===== config.mk =====
export PLATFORM = ihp-sg13g2
export DESIGN_NAME = fpsqrt_pre_norm
export DESIGN_NICKNAME = d
export VERILOG_FILES = /design/src/rtl/fpsqrt_pkg.sv /design/src/rtl/fpsqrt_pre_norm_step.sv /design/src/rtl/fpsqrt_pre_norm.sv
export SDC_FILE = /design/constraint.sdc
export NUM_CORES = 1
export LEC_CHECK = 0
export ABC_CLOCK_PERIOD_IN_PS = 1900
export BUFFER_PORTS_ARGS = -buffer_cell sg13g2_buf_4
export CORE_ASPECT_RATIO = 1.1
export CORE_UTILIZATION = 50
export CTS_CLUSTER_DIAMETER = 150
export DETAILED_ROUTE_END_ITERATION = 6
export GPL_TIMING_DRIVEN = 1
export HOLD_SLACK_MARGIN = 0.08
export PLACE_DENSITY = 0.86
export SLEW_MARGIN = 10
export SYNTH_ARGS = -nofsm -noshare
export SYNTH_HDL_FRONTEND = slang
export SYNTH_SLANG_ARGS = --single-unit

===== constraint.sdc =====
create_clock -name clk -period 1.9 [get_ports clk]
set_input_delay 0.095 -clock clk [delete_from_list [all_inputs] [get_ports clk]]
set_output_delay 0.095 -clock clk [all_outputs]
set_load 0.02 [all_outputs]

===== src/rtl/fpsqrt_pkg.sv =====
// fpsqrt_pkg: formats, constants and helpers shared by the
// square-root datapath stages.
package fpsqrt_pkg;

    typedef enum logic [1:0] {
        FMT_H = 2'd0,
        FMT_S = 2'd1,
        FMT_D = 2'd2
    } fmt_e;

    typedef enum logic {
        S_IDLE = 1'b0,
        S_NORM = 1'b1
    } state_e;

    localparam int EXP_W_H  = 5;
    localparam int EXP_W_S  = 8;
    localparam int EXP_W_D  = 11;
    localparam int FRAC_W_H = 10;
    localparam int FRAC_W_S = 23;
    localparam int FRAC_W_D = 52;

    localparam logic [10:0] BIAS_H = 11'd15;
    localparam logic [10:0] BIAS_S = 11'd127;
    localparam logic [10:0] BIAS_D = 11'd1023;

    localparam logic [63:0] QNAN_H = 64'h0000_0000_0000_7E00;
    localparam logic [63:0] QNAN_S = 64'h0000_0000_7FC0_0000;
    localparam logic [63:0] QNAN_D = 64'h7FF8_0000_0000_0000;
    localparam logic [63:0] INF_H  = 64'h0000_0000_0000_7C00;
    localparam logic [63:0] INF_S  = 64'h0000_0000_7F80_0000;
    localparam logic [63:0] INF_D  = 64'h7FF0_0000_0000_0000;
    localparam logic [63:0] SIGN_H = 64'h0000_0000_0000_8000;
    localparam logic [63:0] SIGN_S = 64'h0000_0000_8000_0000;
    localparam logic [63:0] SIGN_D = 64'h8000_0000_0000_0000;

    localparam int FF_NV = 4;
    localparam int FF_DZ = 3;
    localparam int FF_OF = 2;
    localparam int FF_UF = 1;
    localparam int FF_NX = 0;

    function automatic logic [10:0] bias_of(input logic [1:0] f);
        case (f)
            FMT_H:   return BIAS_H;
            FMT_S:   return BIAS_S;
            default: return BIAS_D;
        endcase
    endfunction

    function automatic logic [63:0] qnan_of(input logic [1:0] f);
        case (f)
            FMT_H:   return QNAN_H;
            FMT_S:   return QNAN_S;
            default: return QNAN_D;
        endcase
    endfunction

    function automatic logic [63:0] inf_of(input logic [1:0] f);
        case (f)
            FMT_H:   return INF_H;
            FMT_S:   return INF_S;
            default: return INF_D;
        endcase
    endfunction

    function automatic logic [63:0] sign_of(input logic [1:0] f);
        case (f)
            FMT_H:   return SIGN_H;
            FMT_S:   return SIGN_S;
            default: return SIGN_D;
        endcase
    endfunction

endpackage


===== src/rtl/fpsqrt_pre_norm_step.sv =====
// fpsqrt_pre_norm_step: one normalisation step, a windowed
// leading-zero count plus left shift of the working significand.
module fpsqrt_pre_norm_step #(
    parameter int SHIFT_STEP = 16
) (
    input  logic [52:0] w,
    output logic [52:0] w_next,
    output logic [5:0]  shamt,
    output logic        done
);

    // Smallest set position in the window wins; empty window shifts fully.
    always_comb begin
        shamt = 6'(SHIFT_STEP);
        for (int i = SHIFT_STEP - 1; i >= 0; i--) begin
            if (w[52-i]) shamt = 6'(i);
        end
    end

    assign w_next = w << shamt;
    assign done   = w_next[52];

endmodule


===== src/rtl/fpsqrt_pre_norm.sv =====
// fpsqrt_pre_norm: unpack, special-case resolve and normalise the
// sqrt operand. FPSQRT_PRE_SUBNORM_EN adds NORM; otherwise subnormals are DAZ.
module fpsqrt_pre_norm #(
    parameter int SHIFT_STEP = 16,
    parameter int EXP_W      = 13
) (
    input  logic        clk,
    input  logic        rst,
    input  logic        start_valid_i,
    output logic        start_ready_o,
    input  logic        flush_i,
    input  logic [1:0]  fmt_i,
    input  logic [63:0] op_i,
    input  logic [2:0]  rm_i,
    output logic        finish_valid_o,
    input  logic        finish_ready_i,
    output logic [52:0] frac_o,
    output logic        is_odd_o,
    output logic [11:0] res_exp_o,
    output logic [1:0]  fmt_o,
    output logic [2:0]  rm_o,
    output logic        special_o,
    output logic [63:0] special_res_o,
    output logic [4:0]  fflags_o
);
    import fpsqrt_pkg::*;

    logic        sgn;
    logic [10:0] e_fld;
    logic [10:0] e_max;
    logic [51:0] man;
    logic        e_zero;
    logic        is_nan;
    logic        is_zero;
    logic        is_inf;
    logic        is_special;
    logic        nv;
    logic [63:0] sres;
    logic        out_free;
    logic        accept;
    logic        load_out;
    logic        in_norm;
    logic [1:0]  f_sel;
    logic [10:0] bias;
    logic        odd_sel;
    logic signed [EXP_W-1:0] e_sel;
    logic signed [EXP_W-1:0] e_sum;
    logic signed [EXP_W-1:0] e_res;
    logic [52:0] d_frac;
    logic [11:0] d_exp;
    logic        d_odd;
    logic        d_special;
    logic [63:0] d_sres;
    logic [4:0]  d_flags;
    logic [1:0]  d_fmt;
    logic [2:0]  d_rm;
    logic        unused_ok;

    if (SHIFT_STEP < 1 || SHIFT_STEP > 53) begin : g_bad_step
        $error("fpsqrt_pre_norm: SHIFT_STEP must be 1..53");
    end

    // Field extraction; fmt 3 decodes as FP64.
    always_comb begin
        sgn   = op_i[63];
        e_fld = op_i[62:52];
        man   = op_i[51:0];
        e_max = 11'((1 << EXP_W_D) - 1);
        case (fmt_i)
            FMT_H: begin
                sgn   = op_i[FRAC_W_H+EXP_W_H];
                e_fld = 11'(op_i[FRAC_W_H +: EXP_W_H]);
                man   = {op_i[FRAC_W_H-1:0], {(FRAC_W_D-FRAC_W_H){1'b0}}};
                e_max = 11'((1 << EXP_W_H) - 1);
            end
            FMT_S: begin
                sgn   = op_i[FRAC_W_S+EXP_W_S];
                e_fld = 11'(op_i[FRAC_W_S +: EXP_W_S]);
                man   = {op_i[FRAC_W_S-1:0], {(FRAC_W_D-FRAC_W_S){1'b0}}};
                e_max = 11'((1 << EXP_W_S) - 1);
            end
            default: ;
        endcase
    end

    assign e_zero = (e_fld == 11'd0);
    assign is_nan = (e_fld == e_max) && (man != 52'd0);
    assign is_inf = (e_fld == e_max) && (man == 52'd0);
`ifdef FPSQRT_PRE_SUBNORM_EN
    assign is_zero = e_zero && (man == 52'd0);
`else
    assign is_zero = e_zero;
`endif
    assign is_special = is_nan || is_zero || sgn || is_inf;

    // Special result in priority order: NaN, zero, negative, inf.
    always_comb begin
        nv   = 1'b0;
        sres = 64'd0;
        if (is_nan) begin
            sres = qnan_of(fmt_i);
            nv   = !man[51];
        end else if (is_zero) begin
            sres = sgn ? sign_of(fmt_i) : 64'd0;
        end else if (sgn) begin
            sres = qnan_of(fmt_i);
            nv   = 1'b1;
        end else if (is_inf) begin
            sres = inf_of(fmt_i);
        end
    end

    assign out_free = !finish_valid_o || finish_ready_i;
    assign accept   = start_valid_i && start_ready_o;

`ifdef FPSQRT_PRE_SUBNORM_EN
    state_e      state_q;
    state_e      state_d;
    logic        load_w;
    logic [52:0] w_q;
    logic [52:0] step_w;
    logic [5:0]  shamt;
    logic        step_done;
    logic [1:0]  fmt_q;
    logic [2:0]  rm_q;
    logic signed [EXP_W-1:0] exp_q;
    logic signed [EXP_W-1:0] exp_nx;

    fpsqrt_pre_norm_step #(
        .SHIFT_STEP(SHIFT_STEP)
    ) u_step (
        .w     (w_q),
        .w_next(step_w),
        .shamt (shamt),
        .done  (step_done)
    );

    assign exp_nx        = exp_q - EXP_W'(shamt);
    assign in_norm       = (state_q == S_NORM);
    assign start_ready_o = !in_norm && out_free;

    // State register.
    always_ff @(posedge clk or posedge rst) begin
        if (rst) state_q <= S_IDLE;
        else     state_q <= state_d;
    end

    // Subnormals detour through NORM; flush overrides everything.
    always_comb begin
        state_d  = state_q;
        load_out = 1'b0;
        load_w   = 1'b0;
        case (state_q)
            S_IDLE: begin
                if (accept) begin
                    if (e_zero && !is_special) begin
                        load_w  = 1'b1;
                        state_d = S_NORM;
                    end else begin
                        load_out = 1'b1;
                    end
                end
            end
            S_NORM: begin
                if (step_done && out_free) begin
                    load_out = 1'b1;
                    state_d  = S_IDLE;
                end
            end
            default: state_d = S_IDLE;
        endcase
        if (flush_i) begin
            state_d  = S_IDLE;
            load_out = 1'b0;
            load_w   = 1'b0;
        end
    end

    // Working significand: seeded on accept, stepped every NORM cycle.
    always_ff @(posedge clk or posedge rst) begin
        if (rst) begin
            w_q   <= '0;
            exp_q <= '0;
            fmt_q <= '0;
            rm_q  <= '0;
        end else if (load_w) begin
            w_q   <= {1'b0, man};
            exp_q <= EXP_W'(1);
            fmt_q <= fmt_i;
            rm_q  <= rm_i;
        end else if (in_norm) begin
            w_q   <= step_w;
            exp_q <= exp_nx;
        end
    end
`else
    assign in_norm       = 1'b0;
    assign start_ready_o = out_free;
    assign load_out      = accept && !flush_i;
`endif

    // Result exponent and parity for the direct or the NORM path.
    always_comb begin
        e_sel = EXP_W'(e_fld);
        f_sel = fmt_i;
`ifdef FPSQRT_PRE_SUBNORM_EN
        if (in_norm) begin
            e_sel = exp_nx;
            f_sel = fmt_q;
        end
`endif
        bias    = bias_of(f_sel);
        e_sum   = e_sel + EXP_W'(bias);
        e_res   = e_sum >>> 1;
        odd_sel = e_sel[0] ^ bias[0];
    end

    assign unused_ok = ^e_res[EXP_W-1:12];

    // Next output payload.
    always_comb begin
        d_frac           = is_special ? 53'd0 : {1'b1, man};
        d_exp            = is_special ? 12'd0 : e_res[11:0];
        d_odd            = !is_special && odd_sel;
        d_special        = is_special;
        d_sres           = sres;
        d_flags          = 5'd0;
        d_flags[FF_NV]   = nv;
        d_fmt            = fmt_i;
        d_rm             = rm_i;
`ifdef FPSQRT_PRE_SUBNORM_EN
        if (in_norm) begin
            d_frac    = step_w;
            d_exp     = e_res[11:0];
            d_odd     = odd_sel;
            d_special = 1'b0;
            d_sres    = 64'd0;
            d_flags   = 5'd0;
            d_fmt     = fmt_q;
            d_rm      = rm_q;
        end
`endif
    end

    // Output register: holds until drained; flush drops it.
    always_ff @(posedge clk or posedge rst) begin
        if (rst) begin
            finish_valid_o <= 1'b0;
            frac_o         <= '0;
            is_odd_o       <= 1'b0;
            res_exp_o      <= '0;
            fmt_o          <= '0;
            rm_o           <= '0;
            special_o      <= 1'b0;
            special_res_o  <= '0;
            fflags_o       <= '0;
        end else if (flush_i) begin
            finish_valid_o <= 1'b0;
        end else if (load_out) begin
            finish_valid_o <= 1'b1;
            frac_o         <= d_frac;
            is_odd_o       <= d_odd;
            res_exp_o      <= d_exp;
            fmt_o          <= d_fmt;
            rm_o           <= d_rm;
            special_o      <= d_special;
            special_res_o  <= d_sres;
            fflags_o       <= d_flags;
        end else if (finish_ready_i) begin
            finish_valid_o <= 1'b0;
        end
    end

endmodule

==> flow_summary.ini <==
[drt]
viasPerCell = 6.201
first_iter_violations = 482
wl_metal2_um = 13280
routedWlPerCell_um = 32.17
wl_metal3_um = 10580
ant_nets = 0
routed_wl_um = 27180
drcViolationCount = 0
drtPass1Iterations = 5
vias = 5240
routed-wl-metal4_um = 3255

[power]
clkPwrFrac = 0.239
switching_share = 0.2313
p_sw_mw = 1.124
share_comb_of_total_power = 0.213
p_int_mw = 3.736
power_density_mw_per_mm2 = 389.3
p_total_mw = 4.861
worst_ir_drop_vdd_mv = 7.689
seqPwrFrac = 0.548
p_leak_nw = 365.2

[min_path]
hold_path_class = in2reg
hp-start = op_i[60]
whs_endpoint = res_exp_o[7]
holdPathStages = 4

[floorplanning]
die_area_mm2 = 0.02711
taps = 0
die_w_um = 158.6
num_rows = 35
core_mm2 = 0.01626
die_h_um = 171.0
initial_core_util = 0.5169
io_pins = 217

[place]
hpwl_um = 19320
io_buffers = 177
dp_cells = 742
gp_congestion = 0.6001

[clocking]
cts.root.buffer_cell = buf_4
h-tree-depth = 4
cts-buffers-inserted = 17
clk_pin_slew_worst_paths_ns = 0.04
cts.sinks = 82
cts_max_path_buffers = 2
cts_tree = built
clk_latency_ns = 0.35

[global_route]
grt_use_metal3 = 0.1777
grt_pass1_vias = 5048
overflow = 0
metal4_usage = 0.02705
grt_pass1_wl_um = 39520
antenna_found_initial = 0
grt_max_degree = 17
grt_usage = 0.1348
use_metal2 = 0.3646
gr-max-usage-layer = Metal2

[timing]
layout_worst_path_cycle_share = 0.8967
fmax_ghz = 0.5870
setup_viol = 0
rsz0062_at_grt = false
finalCriticalPeriod_ns = 1.704
fin_tns_setup_ns = 0
drv_fanout = 1
final_hold_viol_count = 0
relSlewSlack = 0.8860
hold_slack_ns = 0.09939
worst_pin_slew_ns = 0.2859
maxSlewViolCount = 0
worst_clock_skew_ns = 0.01514

[final_layout]
nets = 907
drive_above_1_share = 0.2402
fin_util = 0.7681
fillers = 625
final_cells = 845
diodes = 0
area_growth_pct = 48.61

[worst_setup_path]
cp_slowest_cell = dlygate4sd3_1
crit_type = in2reg
cp.arrival_ns = 1.88
required_ns = 2.08
critPathLaunch = op_i[12]
critical-path-max-stage-delay_ns = 0.37
critPathBufInv = 5
r2r-end = frac_o[8]
crit_path_max_fanout = 8
rr_worst_depth = 7
rrSetupSlack_ns = 0.31
path_delay_family = buffers and inverters
cp_cell_sequence = dlygate4sd3_1, buf_4, mux2_1, o21ai_1, buf_2, nor4_2, and2_2, or4_1, buf_1, buf_1, o21ai_1
cp-end-kind = register
start_kind = input pin
rr_startpoint = finish_valid_o

[status]
violations = max-fanout violations
outcome = complete, but fails checks

[synthesis]
ys_seq_area_frac = 0.4781
synth_flop_cell = dfrbpq_1
yosysTopAreaCell = dfrbpq_1
syn_inst = 561
yosysMostFrequentCell = o21ai_1
synth_common_cells = 87 x o21ai_1, 82 x dfrbpq_1, 80 x nand2_1
ys_warn_count = 1
avgSynthCellArea_um2 = 14.98
syn_area_mm2 = 0.008402
yosysTopAreaCellShare = 0.4781
synth_area_leaders = dfrbpq_1 48%, o21ai_1 9.4%, nand2_1 6.9%
synth_cell_types = 30
ys_seq_elements = 82

[job]
maxCapViolCount = 0
-- what timing repair did --
action,in CTS,in global routing
hold buffers,61,1
hold endpoints to repair,67,1
setup endpoints to repair,0,1
setup buffers,0,11
resized for setup,0,5
-- placed cells by master (no fill, tap or decap), types with 2 or more instances in the layout --
cell / n
or2_1: 3
o21ai_1: 87
nor3_1: 7
mux2_1: 30
nor4_1: 7
nand3b_1: 3
dfrbpq_1: 82
a21oi_1: 13
dlygate4sd3_1: 60
nand3_1: 7
inv_1: 62
nand2_1: 80
buf_4: 178
buf_1: 68
tielo: 39
nor2b_1: 3
nand2b_1: 19
buf_2: 5
and4_1: 3
xor2_1: 2
and2_1: 9
a22oi_1: 17
xnor2_1: 4
or4_1: 3
a221oi_1: 5
buf_8: 17
a21o_1: 5
nor2_1: 13
nand4_1: 9
-- cells by family (layout without fill, tap and decap cells) --
family / Yosys count / count (layout) / synth area share
xor+xnor: 6 / 6 / 0.01037
simple gates: 170 / 170 / 0.1728
flops: 82 / 82 / 0.4781
other cells: 1 / 39 / 0.0008638
compound gates: 127 / 127 / 0.1461
mux: 30 / 30 / 0.06479
buf+inv: 145 / 391 / 0.1270
-- metal layers --
metal,up-vias,part of all wire
Metal1,2403,-
Metal2,2446,0.49
Metal3,380,0.39
Metal4,11,0.12
Metal5,-,0.0025
-- area by class of cell --
type | count | area (µm²) | share of cell area
clock buffer | 17 | 391.9 | 0.03139
clock inverter | 14 | 76.20 | 0.006103
inverter | 48 | 261.3 | 0.02092
multi-input combinational | 333 | 3331 | 0.2668
sequential | 82 | 4017 | 0.3217
tie | 39 | 283.0 | 0.02267
timing repair buffer | 312 | 4126 | 0.3304
-- worst reg2reg max path, stage by stage, from the launching register on --
cell      delay (ns)
dfrbpq_1        0.18
nand2b_1        0.08
and2_1          0.21
nand2_1         0.17
or4_1           0.28
buf_1           0.13
buf_1           0.17
o21ai_1         0.22
-- sequential cells by signal, indices dropped and copies added (netlist names), 2 cells and up --
register	flops
frac_o	53
fmt_o	2
rm_o	3
special_res_o	9
res_exp_o	11
-- power by group through the flow --
| stage | registers (mW) | logic (mW) | clock network [mW] |
|---|---|---|---|
| after global placement | 2.68 | 0.899 | 0 |
| after CTS | 2.66 | 1.00 | 1.14 |
| after detailed placement | 2.68 | 0.917 | 0 |
| after floorplan | 2.78 | 0.351 | 0 |
| after global routing | 2.68 | 1.10 | 1.25 |
| final | 2.66 | 1.03 | 1.16 |
-- per-stage QoR --
step	setup slack, ns	area, µm²
finish	0.1963	12490
global placement	0.2872	10910
global route	0.1490	12490
CTS	0.01136	12380
detailed placement	0.1976	10910
floorplan	0.1758	8678
-- worst max path at each step --
stage | slack (ns) | to | depth (start not counted)
final | 0.20 | frac_o[8] | 11
after detailed placement | 0.20 | res_exp_o[10] | 9
after global routing | 0.15 | frac_o[8] | 11
after floorplan | 0.18 | fflags_o[4] | 1
after CTS | 0.01 | res_exp_o[10] | 10
after global placement | 0.29 | special_res_o[22] | 10
(Power assumes the default switching activity.)
